==> src/rtl/traffic_phase_scheduler.sv <==
// Two-road intersection phase scheduler with pedestrian walk insertion and flash mode.
// Phases advance on the 1 Hz tick strobe; lamps decode directly from the registered state.
module traffic_phase_scheduler #(
  parameter int CW       = 4,
  parameter int GRN_A_T  = 3,
  parameter int GRN_B_T  = 4,
  parameter int YEL_T    = 1,
  parameter int ALLRED_T = 1,
  parameter int PED_T    = 5
) (
  input  logic       clk,
  input  logic       reset,
  input  logic       tick,
  input  logic       off,
  input  logic       ped_btn,
  output logic [2:0] LightA,
  output logic [2:0] LightB,
  output logic       walk,
  output logic       ped_pend,
  output logic [2:0] phase
);

  typedef enum logic [2:0] {
    A_GRN  = 3'd0,
    A_YEL  = 3'd1,
    RED_AB = 3'd2,
    B_GRN  = 3'd3,
    B_YEL  = 3'd4,
    RED_BA = 3'd5,
    PED    = 3'd6,
    FLASH  = 3'd7
  } state_t;

  state_t          state, state_d;
  logic [CW-1:0]   cnt, cnt_d, dur;
  logic            flash_ph, flash_ph_d;
  logic            next_b, next_b_d;
  logic            ped_pend_d;

  always_comb begin
    dur = CW'(ALLRED_T);
    case (state)
      A_GRN:   dur = CW'(GRN_A_T);
      A_YEL:   dur = CW'(YEL_T);
      B_GRN:   dur = CW'(GRN_B_T);
      B_YEL:   dur = CW'(YEL_T);
      PED:     dur = CW'(PED_T);
      default: dur = CW'(ALLRED_T);
    endcase
  end

  // off overrides everything except reset; the ped latch runs on every edge.
  always_comb begin
    state_d    = state;
    cnt_d      = cnt;
    flash_ph_d = flash_ph;
    next_b_d   = next_b;
    ped_pend_d = ped_pend | ped_btn;
    if (off) begin
      if (state != FLASH) begin
        state_d    = FLASH;
        cnt_d      = CW'(1);
        flash_ph_d = 1'b0;
      end else if (tick) begin
        flash_ph_d = ~flash_ph;
      end
    end else if (tick) begin
      if (state == FLASH) begin
        state_d    = RED_BA;
        cnt_d      = CW'(1);
        next_b_d   = 1'b0;
        flash_ph_d = 1'b0;
      end else if (cnt < dur) begin
        cnt_d = cnt + CW'(1);
      end else begin
        cnt_d = CW'(1);
        case (state)
          A_GRN:  state_d = A_YEL;
          A_YEL:  state_d = RED_AB;
          RED_AB: begin
            if (ped_pend) begin
              state_d    = PED;
              next_b_d   = 1'b1;
              ped_pend_d = 1'b0;
            end else begin
              state_d = B_GRN;
            end
          end
          B_GRN:  state_d = B_YEL;
          B_YEL:  state_d = RED_BA;
          RED_BA: begin
            if (ped_pend) begin
              state_d    = PED;
              next_b_d   = 1'b0;
              ped_pend_d = 1'b0;
            end else begin
              state_d = A_GRN;
            end
          end
          PED:     state_d = next_b ? B_GRN : A_GRN;
          default: state_d = A_GRN;
        endcase
      end
    end
  end

  always_ff @(posedge clk or posedge reset) begin
    if (reset) begin
      state    <= A_GRN;
      cnt      <= CW'(1);
      flash_ph <= 1'b0;
      next_b   <= 1'b0;
      ped_pend <= 1'b0;
    end else begin
      state    <= state_d;
      cnt      <= cnt_d;
      flash_ph <= flash_ph_d;
      next_b   <= next_b_d;
      ped_pend <= ped_pend_d;
    end
  end

  always_comb begin
    LightA = 3'b100;
    LightB = 3'b100;
    walk   = 1'b0;
    case (state)
      A_GRN:   LightA = 3'b001;
      A_YEL:   LightA = 3'b010;
      B_GRN:   LightB = 3'b001;
      B_YEL:   LightB = 3'b010;
      PED:     walk   = 1'b1;
      FLASH: begin
        LightA = {1'b0, flash_ph, 1'b0};
        LightB = {1'b0, flash_ph, 1'b0};
      end
      default: ;
    endcase
  end

  assign phase = state;

endmodule

==> config.mk <==
export PLATFORM = asap7
export DESIGN_NAME = traffic_phase_scheduler
export DESIGN_NICKNAME = d
export VERILOG_FILES = /design/src/rtl/traffic_phase_scheduler.sv
export SDC_FILE = /design/constraint.sdc
export NUM_CORES = 1
export LEC_CHECK = 0
export BUFFER_PORTS_ARGS = -buffer_cell BUFx2_ASAP7_75t_R
export CAP_MARGIN = 30
export CORE_MARGIN = 1
export CORE_UTILIZATION = 44
export CORNER = TC
export DETAILED_ROUTE_END_ITERATION = 10
export GPL_TIMING_DRIVEN = 0
export PLACE_DENSITY = 0.79
export RECOVER_POWER = 100
export SETUP_SLACK_MARGIN = 2.0
export SYNTH_ARGS = -nofsm -noshare
export SYNTH_HDL_FRONTEND = slang
export SYNTH_SLANG_ARGS = --single-unit
==> constraint.sdc <==
# times in ps, capacitances in fF
create_clock -name clk -period 400 [get_ports clk]
set_input_delay 60 -clock clk [delete_from_list [all_inputs] [get_ports clk]]
set_output_delay 60 -clock clk [all_outputs]
set_load 1 [all_outputs]
==> asap7_excerpts/config.mk <==
# Excerpt of asap7/config.mk
# The design's config.mk overrides what is set with ?=.
export DONT_USE_CELLS          = *x1p*_ASAP7* *xp*_ASAP7*
export DONT_USE_CELLS          += SDF* ICG*
export IO_PLACER_H             ?= M4
export IO_PLACER_V             ?= M5
export PLACE_DENSITY ?= 0.60
export MIN_ROUTING_LAYER       ?= M2
export MIN_CLK_ROUTING_LAYER   ?= M4
export MAX_ROUTING_LAYER       ?= M7
==> asap7_excerpts/tech.lef <==
# Excerpt of asap7/lef/asap7_tech_1x_201209.lef
LAYER M2
  TYPE ROUTING ;
  DIRECTION HORIZONTAL ;
  WIDTH 0.018 ;
  PITCH 0.045 0.036 ;
END M2
LAYER M3
  TYPE ROUTING ;
  DIRECTION VERTICAL ;
  PITCH 0.036 ;
  WIDTH 0.018 ;
END M3
LAYER M4
  TYPE ROUTING ;
  DIRECTION HORIZONTAL ;
  PITCH 0.048 ;
  WIDTH 0.024 ;
END M4
LAYER M5
  TYPE ROUTING ;
  DIRECTION VERTICAL ;
  PITCH 0.048 ;
  WIDTH 0.024 ;
END M5
LAYER M6
  TYPE ROUTING ;
  DIRECTION HORIZONTAL ;
  PITCH 0.064 ;
  WIDTH 0.032 ;
END M6
LAYER M7
  TYPE ROUTING ;
  DIRECTION VERTICAL ;
  PITCH 0.064 ;
  WIDTH 0.032 ;
  TYPE ROUTING ;
  DIRECTION VERTICAL ;
END M7
# Excerpt of asap7/lef/asap7sc7p5t_28_R_1x_220121a.lef
SITE asap7sc7p5t
  CLASS CORE ;
  SIZE 0.054 BY 0.270 ;
END asap7sc7p5t
==> asap7_excerpts/setRC.tcl <==
# Excerpt of asap7/setRC.tcl
# kohm/um and fF/um, for estimates until the routed wires are extracted.
set_layer_rc -layer M2 -resistance 4.62311E-02 -capacitance 1.84542E-01
set_layer_rc -layer M3 -resistance 3.63251E-02 -capacitance 1.53955E-01
set_layer_rc -layer M4 -resistance 2.03083E-02 -capacitance 1.89434E-01
set_layer_rc -layer M5 -resistance 1.93005E-02 -capacitance 1.71593E-01
set_layer_rc -layer M6 -resistance 1.18619E-02 -capacitance 1.76146E-01
set_layer_rc -layer M7 -resistance 1.25311E-02 -capacitance 1.47030E-01
set_wire_rc -signal -resistance 3.23151E-02 -capacitance 1.73323E-01
set_wire_rc -clock -resistance 5.13971E-02 -capacitance 1.44549E-01
==> asap7_excerpts/cells.lib <==
/* Excerpt of the cell library that the flow read, with its values unchanged. It holds, for a
   selection of cell families, the type with the most total area after synthesis of the first run.
   It also covers part of the worst setup path after layout of the first run. Some of that path's
   arcs have their delay table, in full. Of an arc's conditions, only those that set its delay on
   the path are kept. The other tables are samples, cut to their first index points. All files have
   the units and conditions of the first. Other cells, attributes and tables are omitted. */
/* asap7/lib/NLDM/asap7sc7p5t_AO_RVT_TT_nldm_211120.lib.gz */
library (asap7sc7p5t_AO_RVT_TT_nldm_211120) {
  delay_model : table_lookup;
  capacitive_load_unit (1,ff);
  leakage_power_unit : "1pW";
  time_unit : "1ps";
  voltage_unit : "1V";
  nom_temperature : 25;
  nom_voltage : 0.7;
  operating_conditions (PVT_0P7V_25C) {
    process : 1;
    temperature : 25;
    voltage : 0.7;
  }
  cell (AO21x1_ASAP7_75t_R) {
    area : 0.08748;
    leakage_power () {
      value : 121.333;
    }
    pin (Y) {
      direction : output;
      function : "(A1 * A2) + (B)";
      max_capacitance : 46.08;
    }
    pin (A1) {
      direction : input;
      capacitance : 0.556025;
      rise_capacitance : 0.556025;
      fall_capacitance : 0.547479;
    }
    pin (A2) {
      direction : input;
      capacitance : 0.57002;
      rise_capacitance : 0.57002;
      fall_capacitance : 0.56961;
    }
    pin (B) {
      direction : input;
      capacitance : 0.570737;
      rise_capacitance : 0.56451;
      fall_capacitance : 0.570737;
    }
  }
}
/* asap7/lib/NLDM/asap7sc7p5t_OA_RVT_TT_nldm_211120.lib.gz */
library (asap7sc7p5t_OA_RVT_TT_nldm_211120) {
  lu_table_template (delay_template_7x7_x1) {
    variable_1 : input_net_transition;
    variable_2 : total_output_net_capacitance;
  }
  cell (OA21x2_ASAP7_75t_R) {
    area : 0.10206;
    pin (Y) {
      direction : output;
      function : "(A1 * B) + (A2 * B)";
      max_capacitance : 92.16;
      timing () {
        related_pin : "B";
        timing_sense : positive_unate;
        timing_type : combinational;
        when : "(A1 * !A2)";
        cell_fall (delay_template_7x7_x1) {
          index_1 ("5, 10, 20, 40, 80, 160, 320");
          index_2 ("1.44, 2.88, 5.76, 11.52, 23.04, 46.08, 92.16");
          values ( \
            "16.9089, 19.8966, 25.0504, 34.6623, 53.4749, 90.9577, 165.795", \
            "18.7101, 21.695, 26.8477, 36.534, 55.3382, 92.8392, 167.642", \
            "22.3075, 25.2924, 30.4652, 40.0904, 58.9273, 96.4172, 171.268", \
            "28.3945, 31.4929, 36.7573, 46.3906, 65.257, 102.726, 177.593", \
            "36.7889, 40.1235, 45.6043, 55.4034, 74.2957, 111.751, 186.578", \
            "48.1863, 51.918, 57.7729, 67.7989, 86.6876, 124.128, 198.964", \
            "63.6884, 67.9923, 74.4557, 84.8882, 103.901, 141.344, 216.153" \
          );
        }
      }
    }
    pin (A1) {
      direction : input;
      capacitance : 0.554684;
      rise_capacitance : 0.547145;
      fall_capacitance : 0.554684;
    }
    pin (A2) {
      direction : input;
      capacitance : 0.584891;
      rise_capacitance : 0.583924;
      fall_capacitance : 0.584891;
    }
    pin (B) {
      direction : input;
      capacitance : 0.572654;
      rise_capacitance : 0.572654;
      fall_capacitance : 0.565111;
    }
  }
}
/* asap7/lib/NLDM/asap7sc7p5t_SEQ_RVT_TT_nldm_220123.lib */
library (asap7sc7p5t_SEQ_RVT_TT_nldm_220123) {
  lu_table_template (delay_template_7x7) {
    variable_1 : input_net_transition;
    variable_2 : total_output_net_capacitance;
  }
  power_lut_template (passive_power_template_7x1) {
    variable_1 : input_transition_time;
  }
  cell (DFFASRHQNx1_ASAP7_75t_R) {
    area : 0.37908;
    leakage_power () {
      value : 288.555;
    }
    pin (QN) {
      direction : output;
      function : "IQN";
      max_capacitance : 46.08;
      timing () {
        related_pin : "CLK";
        timing_sense : non_unate;
        timing_type : rising_edge;
        cell_fall (delay_template_7x7) {
          index_1 ("5, 10, 20, 40, 80, 160, 320");
          index_2 ("0.72, 1.44, 2.88, 5.76, 11.52, 23.04, 46.08");
          values ( \
            "52.3163, 58.133, 67.2161, 80.6453, 102.26, 141.037, 216.121", \
            "54.0278, 59.8579, 68.9454, 82.3745, 103.994, 142.767, 217.848", \
            "57.3852, 63.2169, 72.3062, 85.7377, 107.359, 146.133, 221.215", \
            "63.0432, 68.8819, 77.9739, 91.4094, 113.046, 151.79, 226.828", \
            "71.2421, 77.1001, 86.1947, 99.6339, 121.274, 160.028, 235.072", \
            "82.509, 88.3227, 97.4044, 110.844, 132.466, 171.227, 246.26", \
            "97.6352, 103.419, 112.47, 125.896, 147.549, 186.348, 261.403" \
          );
        }
      }
    }
    pin (CLK) {
      direction : input;
      capacitance : 0.462899;
      rise_capacitance : 0.462899;
      fall_capacitance : 0.461096;
      internal_power () {
        when : "(!D * !RESETN * !SETN * !QN)";
        rise_power (passive_power_template_7x1) {
          index_1 ("5, 10, 20");
          values ( \
            "0.267014, 0.264108, 0.259228" \
          );
        }
      }
    }
    pin (D) {
      direction : input;
      capacitance : 0.561679;
      rise_capacitance : 0.561679;
      fall_capacitance : 0.558755;
    }
    pin (RESETN) {
      direction : input;
      capacitance : 0.73979;
      rise_capacitance : 0.73979;
      fall_capacitance : 0.737324;
    }
    pin (SETN) {
      direction : input;
      capacitance : 1.07945;
      rise_capacitance : 1.07724;
      fall_capacitance : 1.07945;
    }
    ff (IQN,IQNN) {
      clear : "!SETN";
      clocked_on : "CLK";
      next_state : "!D";
      preset : "!RESETN";
    }
  }
}
/* asap7/lib/NLDM/asap7sc7p5t_SIMPLE_RVT_TT_nldm_211120.lib.gz */
library (asap7sc7p5t_SIMPLE_RVT_TT_nldm_211120) {
  cell (AND2x2_ASAP7_75t_R) {
    area : 0.08748;
    leakage_power () {
      value : 149.786;
    }
    pin (Y) {
      direction : output;
      function : "(A * B)";
      max_capacitance : 92.16;
    }
    pin (A) {
      direction : input;
      capacitance : 0.483326;
      rise_capacitance : 0.483326;
      fall_capacitance : 0.470103;
    }
    pin (B) {
      direction : input;
      capacitance : 0.526322;
      rise_capacitance : 0.526025;
      fall_capacitance : 0.526322;
    }
  }
  cell (OR3x1_ASAP7_75t_R) {
    area : 0.08748;
    leakage_power () {
      value : 98.7865;
    }
    pin (Y) {
      direction : output;
      function : "(A) + (B) + (C)";
      max_capacitance : 46.08;
    }
    pin (A) {
      direction : input;
      capacitance : 0.591509;
      rise_capacitance : 0.591509;
      fall_capacitance : 0.589412;
    }
    pin (B) {
      direction : input;
      capacitance : 0.553062;
      rise_capacitance : 0.541743;
      fall_capacitance : 0.553062;
    }
    pin (C) {
      direction : input;
      capacitance : 0.553348;
      rise_capacitance : 0.540973;
      fall_capacitance : 0.553348;
    }
  }
}
The excerpt's cells in the synthesized netlist of the first run --
Cells by type:
- DFFASRHQNx1 | count 9, area 3.412 µm²
- AND2x2 | count 10, area 0.875 µm²
- AO21x1 | count 10, area 0.875 µm²
- OR3x1 | count 8, area 0.700 µm²
- OA21x2 | count 5, area 0.510 µm²
- other types (22) | count 57, area 5.424 µm²
- all cells | count 99, area 11.795 µm²

Slew, load and delay along the final worst setup path of the first run --
Loads are pin plus wire capacitance. Wire resistance can move a delay away from a plain table lookup.
Launch: path type register to output, clock arrival at the launching flip-flop 38.2 ps
Arc by arc:
- DFFASRHQNx1 | pins CLK->QN, edges rise->fall, wire delay to the input 0.0 ps, slew at the input 17.7 ps, load 0.66 fF, arc delay 56.1 ps, output arrival 94.3 ps
- BUFx2 | pins A->Y, edges fall->fall, wire delay to the input 0.1 ps, slew at the input 20.2 ps, load 6.15 fF, arc delay 32.5 ps, output arrival 126.8 ps
- BUFx2 | pins A->Y, edges fall->fall, wire delay to the input 0.6 ps, slew at the input 26.4 ps, load 8.17 fF, arc delay 37.6 ps, output arrival 165.0 ps
- OR2x2 | pins B->Y, edges fall->fall, wire delay to the input 0.9 ps, slew at the input 34.2 ps, load 1.70 fF, arc delay 32.1 ps, output arrival 198.0 ps
- OA21x2 | pins B->Y, edges fall->fall, wire delay to the input 0.1 ps, slew at the input 12.6 ps, load 0.61 fF, arc delay 17.9 ps, output arrival 216.1 ps
- BUFx2 | pins A->Y, edges fall->fall, wire delay to the input 0.0 ps, slew at the input 9.0 ps, load 1.20 fF, arc delay 19.3 ps, output arrival 235.4 ps
At the end point: arrival 235.5 ps, data required time 340.0 ps, slack 104.5 ps

==> results by group, run 1 <==
STA
  • Worst hold slack: 34.9 ps
  • Tcrit/Tclk final: 73.9%
  • Minimum period implied by the final worst setup slack: 295 ps
  • Fmax: 3380 MHz
  • Final setup violation count: 0
  • Summed negative setup slack over all endpoints: 0 ps
  • Worst rel slew slack: 74.0%
  • Final WS setup: 105 ps
  • Pin slew with the least headroom to its limit: 83.3 ps
  • RSZ-0062 raised after global routing: false
  • Final hold violation count: 0
  • Skew final: 3.01 ps
  • Final max-slew violation count: 0

Yosys
  • Most area-consuming cells after synthesis: DFFASRHQNx1_ASAP7_75t_R (29%), AND2x2_ASAP7_75t_R (7.4%), AO21x1_ASAP7_75t_R (7.4%)
  • Distinct cell type count after synthesis: 27
  • Yosys warning count: 1
  • Flop and latch count out of synthesis: 9
  • Post-synthesis cell area: 11.8 sq um
  • Library cell with the largest summed area after synthesis: DFFASRHQNx1_ASAP7_75t_R
  • Predominant post-synthesis flop cell: DFFASRHQNx1_ASAP7_75t_R
  • Area share of the largest cell type after synthesis: 28.9%
  • Avg Cell Area, Syn: 0.119 sq um
  • Number of instances in the synthesized netlist: 99
  • Share of flip-flops with an asynchronous set or reset: 100%
  • Post-synthesis sequential area ratio: 28.9%
  • Top cells by count, synth: AND2x2_ASAP7_75t_R (10), AO21x1_ASAP7_75t_R (10), DFFASRHQNx1_ASAP7_75t_R (9), INVx1_ASAP7_75t_R (9), OR3x1_ASAP7_75t_R (8)

Floorplanning
  • Area of the core region: 24.9 sq um
  • Total die area: 51.5 sq um
  • Initial Util: 47.3%
  • Io pins: 16
  • Horiz. Die Dim: 7.18 microns
  • Std cell rows: 18
  • Y dimension of the die: 7.18 microns

Pwr
  • Total Power Consumption: 234 uW
  • Power density over the cells: 16300 nW/um^2
  • Part of the total power dissipated in sequential elements: 23.3%
  • Relative contribution of combinational cells to total power: 68.2%
  • Sw power: 98.5 uW
  • Peak ir drop on the vdd network: 6600 uV
  • Internal power consumption: 135 uW
  • Static Leak: 10.7 nW
  • Switching Share: 42.1%
  • Power share of the clock group: 8.4%

Clock tree
  • Setup bufs post-CTS: 0
  • TritonCTS clock tree: built
  • Maximum count of clock buffers along a single path: 2
  • Total of hold buffers inserted after clock tree synthesis: 0
  • Total number of H-tree levels: 1
  • Cts bufs inserted: 3
  • Resize count post-CTS: 0
  • Clock latency on the worst-skew pair: 39 ps
  • Clk sinks: 9
  • Clock input transition at the sequential cells of the worst setup and hold paths: 20 ps
  • Root buf cell: BUFx2_ASAP7_75t_R

Final layout
  • Post-route insts no fill: 162
  • Final std cell area, no fill: 14.4 sq um
  • Net count reported at finish: 132
  • Ant. Diodes: 0
  • Core utilization of the finished layout: 57.7%
  • Layout cell share with drive strength beyond 1: 41.3%
  • Synth-to-Final Area Change: 21.9%

Critical path
  • Startpoint of the worst register-to-register path: phase[0]$_DFFE_PP0P_
  • Register-to-Register Path Depth: 7
  • WP data required: 340 ps
  • Worst reg2reg setup slack: 114 ps
  • Most prevalent standard cell on the critical path: BUFx2_ASAP7_75t_R
  • Endpoint kind of the worst setup timing path: primary output
  • Cell chain of the critical path: BUFx2, BUFx2, OR2x2, OA21x2, BUFx2
  • Maximum cell stage delay along the critical path: 56 ps
  • Reg-to-Reg End: next_b$_DFFE_PP0P_
  • Slowest cell on crit path: DFFASRHQNx1_ASAP7_75t_R
  • Class of the most critical setup path: reg2out
  • Arrival time of data at the critical path endpoint: 236 ps
  • Critical path startpoint category: flop
  • Worst Path Max Fanout: 10

Drt
  • Amount of wire on M4 after detailed routing: 22 microns
  • Via density: 5.99
  • Routed length on M2: 82 microns
  • Routed WL: 231 microns
  • DRC violations left: 0
  • Vias after detailed routing: 970
  • Count of TritonRoute iterations in the first routing pass: 2
  • DRT antenna net count: 0
  • Wire length per cell after detailed routing: 1.43 microns
  • Routed M3 length: 119 microns
  • First-iteration detailed-routing DRC count: 36

Min path
  • Worst Hold Class: in2async

Placed design
  • Last weighted congestion value of the routability-driven placer: 0.480
  • Cell Count Post-Placement: 158
  • Detailed-placement wirelength estimate: 185 microns
  • Number of port buffers: 15
  • Setup WS pre-CTS: 127 ps
  • Post-place instance area: 14.3 sq um

Global routing
  • Number of global-route vias before repair: 919
  • Global-route total usage across every layer: 6.05%
  • Remaining Overflow, GRT: 0
  • Pin count of the biggest net entering global routing: 11
  • First-pass GRT wire length: 391 microns

Run status
  • Run status: completed

Flow run
  • Max Cap Viol: 0
## worst max-delay path: cells and delay by family, from the launching register on
family                 cells  cell delay (ps)
AND/OR/NAND/NOR            1               32
buffers and inverters      3               89
flip-flops                 1               56
AO/OA/AOI/OAI              1               18
## routing by layer
layer  global-route usage [%]  vias to the layer above  share of wire, %
M7                          0                        -                 0
M6                          0                        0                 0
M5                       2.01                        0               3.5
M4                       2.46                       13               9.5
M3                       12.1                       50                52
M2                       13.1                      525                35
M1                          -                      382                 -
## area by class of cell
type	count	area, sq um
timing repair buffer	15	1.09
inverter	11	0.496
fill	161	10.6
buffer	8	0.583
tie	9	0.394
clock buffer	4	0.292
tap	36	1.05
multi-input combinational	70	7.06
sequential	9	3.41
## worst max-delay path by stage
stage	start	slack [ps]	to	cells after the start
floorplan	cnt[1]$_DFFE_PP0P_	137	next_b$_DFFE_PP0P_	6
global placement	cnt[1]$_DFFE_PP0P_	128	next_b$_DFFE_PP0P_	6
detailed placement	cnt[1]$_DFFE_PP0P_	127	next_b$_DFFE_PP0P_	6
CTS	phase[1]$_DFFE_PP0P_	105	LightB[2]	5
global route	phase[0]$_DFFE_PP0P_	96	LightB[2]	5
finish	phase[0]$_DFFE_PP0P_	105	LightB[2]	5
## registers in the layout, summed over array words and instances (netlist names)
name,cells
next_b,1
ped_pend,1
cnt,3
phase,3
flash_ph,1
## layout by cell type, fill, tap and decap left out
cell,netlist,final
BUFx2_ASAP7_75t_R,5,27
INVx1_ASAP7_75t_R,9,10
AO21x1_ASAP7_75t_R,10,10
AND2x2_ASAP7_75t_R,10,10
DFFASRHQNx1_ASAP7_75t_R,9,9
TIEHIx1_ASAP7_75t_R,1,9
OR3x1_ASAP7_75t_R,8,8
NAND2x1_ASAP7_75t_R,7,7
AND3x1_ASAP7_75t_R,5,5
OA21x2_ASAP7_75t_R,5,5
OA211x2_ASAP7_75t_R,3,3
NOR2x1_ASAP7_75t_R,3,3
AOI21x1_ASAP7_75t_R,3,3
XOR2x2_ASAP7_75t_R,2,2
OR2x2_ASAP7_75t_R,2,2
AND4x1_ASAP7_75t_R,2,2
AO221x1_ASAP7_75t_R,2,2
OAI21x1_ASAP7_75t_R,2,2
INVx2_ASAP7_75t_R,2,1
AOI211x1_ASAP7_75t_R,1,1
OR4x1_ASAP7_75t_R,1,1
XNOR2x2_ASAP7_75t_R,1,1
NOR3x1_ASAP7_75t_R,1,1
OR5x1_ASAP7_75t_R,1,1
OA33x2_ASAP7_75t_R,1,1
## power by group through the flow
| stage | logic (mW) | clock network (mW) | registers (mW) |
|---|---|---|---|
| after floorplan | 0.139 | 0 | 0.0532 |
| after global placement | 0.163 | 0 | 0.0551 |
| after detailed placement | 0.165 | 0 | 0.0556 |
| after CTS | 0.166 | 0.0199 | 0.0549 |
| after global routing | 0.167 | 0.0210 | 0.0554 |
| final | 0.159 | 0.0197 | 0.0546 |
## cells by family (layout without fill, tap and decap cells)
group | Yosys count | in the layout | synth area share [%]
other | 1 | 9 | 0.371
flip-flops | 9 | 9 | 28.9
AND/OR/NAND/NOR | 40 | 40 | 30.9
AO/OA/AOI/OAI | 27 | 27 | 24.8
XOR/XNOR | 3 | 3 | 4.08
buffers and inverters | 19 | 38 | 10.9
Power figures use the tool's default switching activity.
==> inputs of run 2 (changes only) <==
--- a/config.mk
+++ b/config.mk
@@ -5,6 +5,7 @@
 export SDC_FILE = /design/constraint.sdc
 export NUM_CORES = 1
 export LEC_CHECK = 0
+export ABC_AREA = 1
 export BUFFER_PORTS_ARGS = -buffer_cell BUFx2_ASAP7_75t_R
 export CAP_MARGIN = 30
 export CORE_MARGIN = 1
@@ -12,7 +13,7 @@
 export CORNER = TC
 export DETAILED_ROUTE_END_ITERATION = 10
 export GPL_TIMING_DRIVEN = 0
-export PLACE_DENSITY = 0.79
+export PLACE_DENSITY = 0.8
 export RECOVER_POWER = 100
 export SETUP_SLACK_MARGIN = 2.0
 export SYNTH_ARGS = -nofsm -noshare
==> constraint.sdc (replaced) <==
# times in ps, capacitances in fF
create_clock -name clk -period 250 [get_ports clk]
set_input_delay 37.5 -clock clk [delete_from_list [all_inputs] [get_ports clk]]
set_output_delay 37.5 -clock clk [all_outputs]
set_load 1 [all_outputs]
==> results by group, run 2 <==
Critical path
  • Slowest cell on crit path: DFFASRHQNx1_ASAP7_75t_R
  • Cell chain of the critical path: BUFx12, NAND2x2, NOR2x1, AO21x1, BUFx3
  • Termination of the worst setup path: LightA[1]
  • Worst Setup SP: phase[2]$_DFFE_PP0P_
  • Critical path startpoint category: flop
  • Startpoint of the worst register-to-register path: phase[2]$_DFFE_PP0P_
  • Reg-to-Reg End: cnt[2]$_DFFE_PP0P_
  • Maximum cell stage delay along the critical path: 62 ps
  • Register-to-Register Path Depth: 8
  • WP data required: 213 ps
  • Arrival time of data at the critical path endpoint: 223 ps
  • Worst reg2reg setup slack: -10 ps
  • Worst Path Max Fanout: 9
  • Class of the most critical setup path: reg2out
  • Endpoint kind of the worst setup timing path: primary output

Global routing
  • Global-route total usage across every layer: 6.04%
  • First-pass GRT wire length: 451 microns
  • Number of global-route vias before repair: 1001
  • Remaining Overflow, GRT: 0
  • Pin count of the biggest net entering global routing: 10

STA
  • Worst rel slew slack: 73.6%
  • Pin slew with the least headroom to its limit: 84.4 ps
  • Final setup violation count: 8
  • Final max-slew violation count: 0
  • Final hold violation count: 0
  • RSZ-0062 raised after global routing: true
  • Final WS setup: -10.2 ps
  • Tcrit/Tclk final: 104%
  • Skew final: 1.96 ps
  • Minimum period implied by the final worst setup slack: 260 ps
  • Fmax: 3840 MHz
  • Worst hold slack: 13.8 ps

Drt
  • Wire length per cell after detailed routing: 1.38 microns
  • Routed M3 length: 137 microns
  • DRC violations left: 0
  • DRT antenna net count: 0
  • Vias after detailed routing: 1011
  • Count of TritonRoute iterations in the first routing pass: 2
  • Routed WL: 263 microns
  • First-iteration detailed-routing DRC count: 23
  • Via density: 5.32
  • Routed length on M2: 102 microns
  • Top sig layer: M5
  • Amount of wire on M4 after detailed routing: 17 microns

Pwr
  • Power density over the cells: 24400 nW/um^2
  • Total Power Consumption: 429 uW
  • Static Leak: 14.1 nW
  • Peak ir drop on the vdd network: 12900 uV

Clock tree
  • Clock latency on the worst-skew pair: 39 ps
  • Root buf cell: BUFx2_ASAP7_75t_R
  • Cts bufs inserted: 3
  • Clock input transition at the sequential cells of the worst setup and hold paths: 19 ps
  • Maximum count of clock buffers along a single path: 2
  • Total number of H-tree levels: 1
  • Clk sinks: 9
  • TritonCTS clock tree: built

Final layout
  • Layout cell share with drive strength beyond 1: 36.0%
  • Ant. Diodes: 0
  • Synth-to-Final Area Change: 31.9%
  • Leading cell type in the layout, fill and taps excluded: BUFx2_ASAP7_75t_R
  • Commonest cells after routing, fill and taps aside: BUFx2_ASAP7_75t_R (16), INVx1_ASAP7_75t_R (14), NOR2x1_ASAP7_75t_R (14), AOI21x1_ASAP7_75t_R (14), BUFx3_ASAP7_75t_R (12)
  • Net count reported at finish: 156

Floorplanning
  • Initial Util: 45.2%
  • Horiz. Die Dim: 7.50 microns
  • Std cell rows: 20
  • Area of the core region: 29.5 sq um
  • Io pins: 16
  • Total die area: 56.3 sq um
  • Y dimension of the die: 7.50 microns

Min path
  • Worst Hold Class: in2async

Placed design
  • Detailed-placement wirelength estimate: 205 microns
  • Number of port buffers: 15
  • Last weighted congestion value of the routability-driven placer: 0.462

Run status
  • Run status: finished with violations
  • Failing checks: setup timing

Yosys
  • Share of flip-flops with an asynchronous set or reset: 100%
  • Post-synthesis cell area: 13.3 sq um
  • Library cell with the largest summed area after synthesis: DFFASRHQNx1_ASAP7_75t_R
  • Number of instances in the synthesized netlist: 111
  • Most area-consuming cells after synthesis: DFFASRHQNx1_ASAP7_75t_R (26%), AOI21x1_ASAP7_75t_R (12%), OAI21x1_ASAP7_75t_R (9.6%)
  • Distinct cell type count after synthesis: 23
  • Area share of the largest cell type after synthesis: 25.6%
  • Yosys warning count: 1
  • Predominant post-synthesis flop cell: DFFASRHQNx1_ASAP7_75t_R
  • Avg Cell Area, Syn: 0.120 sq um
  • Top cells by count, synth: INVx1_ASAP7_75t_R (17), AOI21x1_ASAP7_75t_R (14), NOR2x1_ASAP7_75t_R (14)
  • Most common cell in the netlist: INVx1_ASAP7_75t_R
  • Post-synthesis sequential area ratio: 25.6%
  • Flop and latch count out of synthesis: 9

Flow run
  • Max Cap Viol: 0
-- run 2: final cells by class --
class	instances	area, sq um
Fill cell	160	11.9
Multi-Input combinational cell	78	8.38
Sequential cell	9	3.41
Timing Repair Buffer	27	2.36
Tap cell	40	1.17
Inverter	20	1.05
Buffer	3	0.525
Tie cell	9	0.394
Clock buffer	4	0.292
-- run 2: kinds of logic (layout without fill, tap and decap cells) --
kind of cell,after synthesis,after routing,share of synthesized area (%)
buffers and inverters,23,54,11.7
AND/OR/NAND/NOR,45,45,34.0
AO/OA/AOI/OAI,32,32,27.1
XOR/XNOR,1,1,1.20
flip-flops,9,9,25.6
other,1,9,0.328
-- run 2: metal layers --
layer	vias to the layer above	track usage (%)
M1	422	-
M2	534	13.3
M3	45	12.9
M4	10	1.60
M5	0	1.41
M6	0	0
M7	-	0
-- run 2: report_power, final --
part	switching [mW]	internal, mW
sequential	0.0143	0.0633
clock	0.0153	0.0162
combinational	0.178	0.142
-- run 2: how the worst min path moves through the flow --
stage | from | to | slack (ps)
2_1_floorplan | reset | cnt[1]$_DFFE_PP0P_ | 36
3_5_place_dp | reset | phase[1]$_DFFE_PP0P_ | 59
3_3_place_gp | reset | phase[1]$_DFFE_PP0P_ | 58
6_report | reset | phase[1]$_DFFE_PP0P_ | 14
5_1_grt | reset | phase[1]$_DFFE_PP0P_ | 16
4_1_cts | reset | phase[1]$_DFFE_PP0P_ | 14
-- run 2: worst max-delay path, delay by kind of cell (launching register included) --
| family | cells | cell delay, ps |
|---|---|---|
| AND/OR/NAND/NOR | 2 | 43 |
| flip-flops | 1 | 62 |
| AO/OA/AOI/OAI | 1 | 25 |
| buffers and inverters | 2 | 51 |
-- run 2: repair_timing --
item,CTS,global route
hold buffers,0,0
pin swaps,3,6
endpoints found under the setup margin,11,11
setup buffers,7,5
resized for setup,6,3
-- run 2: through the flow --
stage	setup WS [ps]	cells	utilization (%)	cell area [sq um]	TNS (ps)
after floorplan	2.84	119	-	13.7	0
after global placement	-9.13	174	54.2	16.0	-33.1
after detailed placement	-15.7	174	54.2	16.0	-65.9
after CTS	-11.7	185	57.7	17.0	-58.5
after global routing	-18.5	190	59.7	17.6	-129
final	-10.2	190	59.7	17.6	-51.9
==> inputs of run 3 (changes only) <==
--- a/config.mk
+++ b/config.mk
@@ -14,8 +14,6 @@
 export DETAILED_ROUTE_END_ITERATION = 10
 export GPL_TIMING_DRIVEN = 0
 export PLACE_DENSITY = 0.8
-export RECOVER_POWER = 100
-export SETUP_SLACK_MARGIN = 2.0
 export SYNTH_ARGS = -nofsm -noshare
 export SYNTH_HDL_FRONTEND = slang
 export SYNTH_SLANG_ARGS = --single-unit
==> results by group, run 3 (synthesis gave the netlist of run 2 again) <==
Clock tree
  • Cts bufs inserted: 3
  • Maximum count of clock buffers along a single path: 2
  • Total number of H-tree levels: 1
  • Clock latency on the worst-skew pair: 39 ps
  • Total of hold buffers inserted after clock tree synthesis: 0
  • Clk sinks: 9
  • Root buf cell: BUFx2_ASAP7_75t_R
  • TritonCTS clock tree: built
  • Clock input transition at the sequential cells of the worst setup and hold paths: 18 ps

Placed design
  • Cell Count Post-Placement: 174
  • Post-place instance area: 15.9 sq um
  • Detailed-placement wirelength estimate: 207 microns
  • Number of port buffers: 15
  • Last weighted congestion value of the routability-driven placer: 0.466

Final layout
  • Total area of multi-input combinational cells: 8.50 sq um
  • Post-route insts no fill: 184
  • Ant. Diodes: 0
  • Core utilization of the finished layout: 57.9%
  • Register area: 3.41 sq um
  • Fillcell total: 165
  • Commonest cells after routing, fill and taps aside: INVx1_ASAP7_75t_R (15), BUFx2_ASAP7_75t_R (15), AOI21x1_ASAP7_75t_R (14)
  • Layout cell share with drive strength beyond 1: 34.0%
  • Synth-to-Final Area Change: 28.0%
  • Net count reported at finish: 150
  • Final std cell area, no fill: 17.1 sq um

Run status
  • Run status: finished with violations
  • Failing checks: setup timing

Floorplanning
  • Y dimension of the die: 7.50 microns
  • Area of the core region: 29.5 sq um
  • Initial Util: 45.2%
  • Horiz. Die Dim: 7.50 microns
  • Total die area: 56.3 sq um
  • Io pins: 16
  • Std cell rows: 20

Drt
  • Wire length per cell after detailed routing: 1.36 microns
  • Via density: 5.53
  • DRT antenna net count: 0
  • Count of TritonRoute iterations in the first routing pass: 2
  • Routed WL: 251 microns
  • Routed length on M2: 94 microns
  • DRC violations left: 0
  • Routed M3 length: 132 microns
  • Vias after detailed routing: 1017
  • Amount of wire on M4 after detailed routing: 18 microns
  • First-iteration detailed-routing DRC count: 13

Global routing
  • Global-route total usage across every layer: 5.98%
  • Number of global-route vias before repair: 1003
  • First-pass GRT wire length: 444 microns
  • Pin count of the biggest net entering global routing: 11
  • Remaining Overflow, GRT: 0

STA
  • Tcrit/Tclk final: 104%
  • Worst rel slew slack: 74.7%
  • Fmax: 3840 MHz
  • Final setup violation count: 7
  • Summed negative setup slack over all endpoints: -38.6 ps
  • Skew final: 2.29 ps
  • Final hold violation count: 0
  • Final WS setup: -10.7 ps
  • Pin slew with the least headroom to its limit: 81.1 ps
  • Final max-slew violation count: 0
  • RSZ-0062 raised after global routing: true
  • Minimum period implied by the final worst setup slack: 261 ps

Pwr
  • Peak ir drop on the vdd network: 11900 uV
  • Power density over the cells: 24300 nW/um^2
  • Static Leak: 12.9 nW

Critical path
  • Slowest cell on crit path: DFFASRHQNx1_ASAP7_75t_R
  • Arrival time of data at the critical path endpoint: 223 ps
  • Maximum cell stage delay along the critical path: 62 ps
  • Endpoint kind of the worst setup timing path: primary output
  • Cell chain of the critical path: BUFx12, NAND2x2, NOR2x1, AO21x1, BUFx3
  • WP data required: 213 ps
  • Worst Path Max Fanout: 9
  • Critical path startpoint category: flop
  • Class of the most critical setup path: reg2out

Flow run
  • Max Cap Viol: 0

Min path
  • Worst Hold Class: in2async
==> run 3: final timing paths <==
path	start	endpoint	slack (ps)	cells past startpoint
max	phase[2]$_DFFE_PP0P_	LightA[1]	-11	5
min	reset	phase[1]$_DFFE_PP0P_	12	2
max reg2reg	phase[2]$_DFFE_PP0P_	cnt[2]$_DFFE_PP0P_	-7	8
min reg2reg	ped_pend$_DFF_PP0_	ped_pend$_DFF_PP0_	66	1
max in group asynchronous	reset	cnt[0]$_DFFE_PP1P_	192	2
min in group clk	ped_btn	ped_pend$_DFF_PP0_	16	3
==> run 3: layout make-up <==
type / count / area share [%]
tap: 40 / 6.84
sequential: 9 / 20.0
inverter: 20 / 6.07
clock buffer: 4 / 1.71
buffer: 3 / 3.08
multi-input combinational: 78 / 49.8
tie: 9 / 2.31
timing repair buffer: 21 / 10.2
==> run 3: routing by layer <==
layer | global-route usage, % | share of wire [%] | up-vias
M7 | 0 | 0 | -
M3 | 13.4 | 53 | 43
M5 | 1.26 | 2.4 | 0
M4 | 1.81 | 7.2 | 10
M6 | 0 | 0 | 0
M2 | 12.3 | 37 | 554
M1 | - | - | 410
==> run 3: metrics by stage <==
stage                     total power, mW  hold slack, ps  setup WS, ps
after floorplan                     0.304            35.7          1.05
after global placement              0.346            57.9         -15.3
after detailed placement            0.350            58.0         -19.0
after CTS                           0.412            12.2         -13.6
after global routing                0.432            13.3         -21.3
final                               0.414            12.4         -10.7
==> run 3: timing repair <==
action,CTS,global route
resized for setup,10,1
setup buffers,5,1
setup endpoints to repair,9,12
pin swaps,2,2
==> run 3: worst max-delay path: cells and delay by family, from the launching register on <==
| kind | cells | cell delay, ps |
|---|---|---|
| AO/OA/AOI/OAI | 1 | 25 |
| flip-flops | 1 | 62 |
| buffers and inverters | 2 | 52 |
| AND/OR/NAND/NOR | 2 | 44 |
==> run 3: report_power, final <==
| group | switching [mW] | internal (mW) |
|---|---|---|
| Clock | 0.0150 | 0.0162 |
| Combinational | 0.178 | 0.131 |
| Sequential | 0.0108 | 0.0633 |
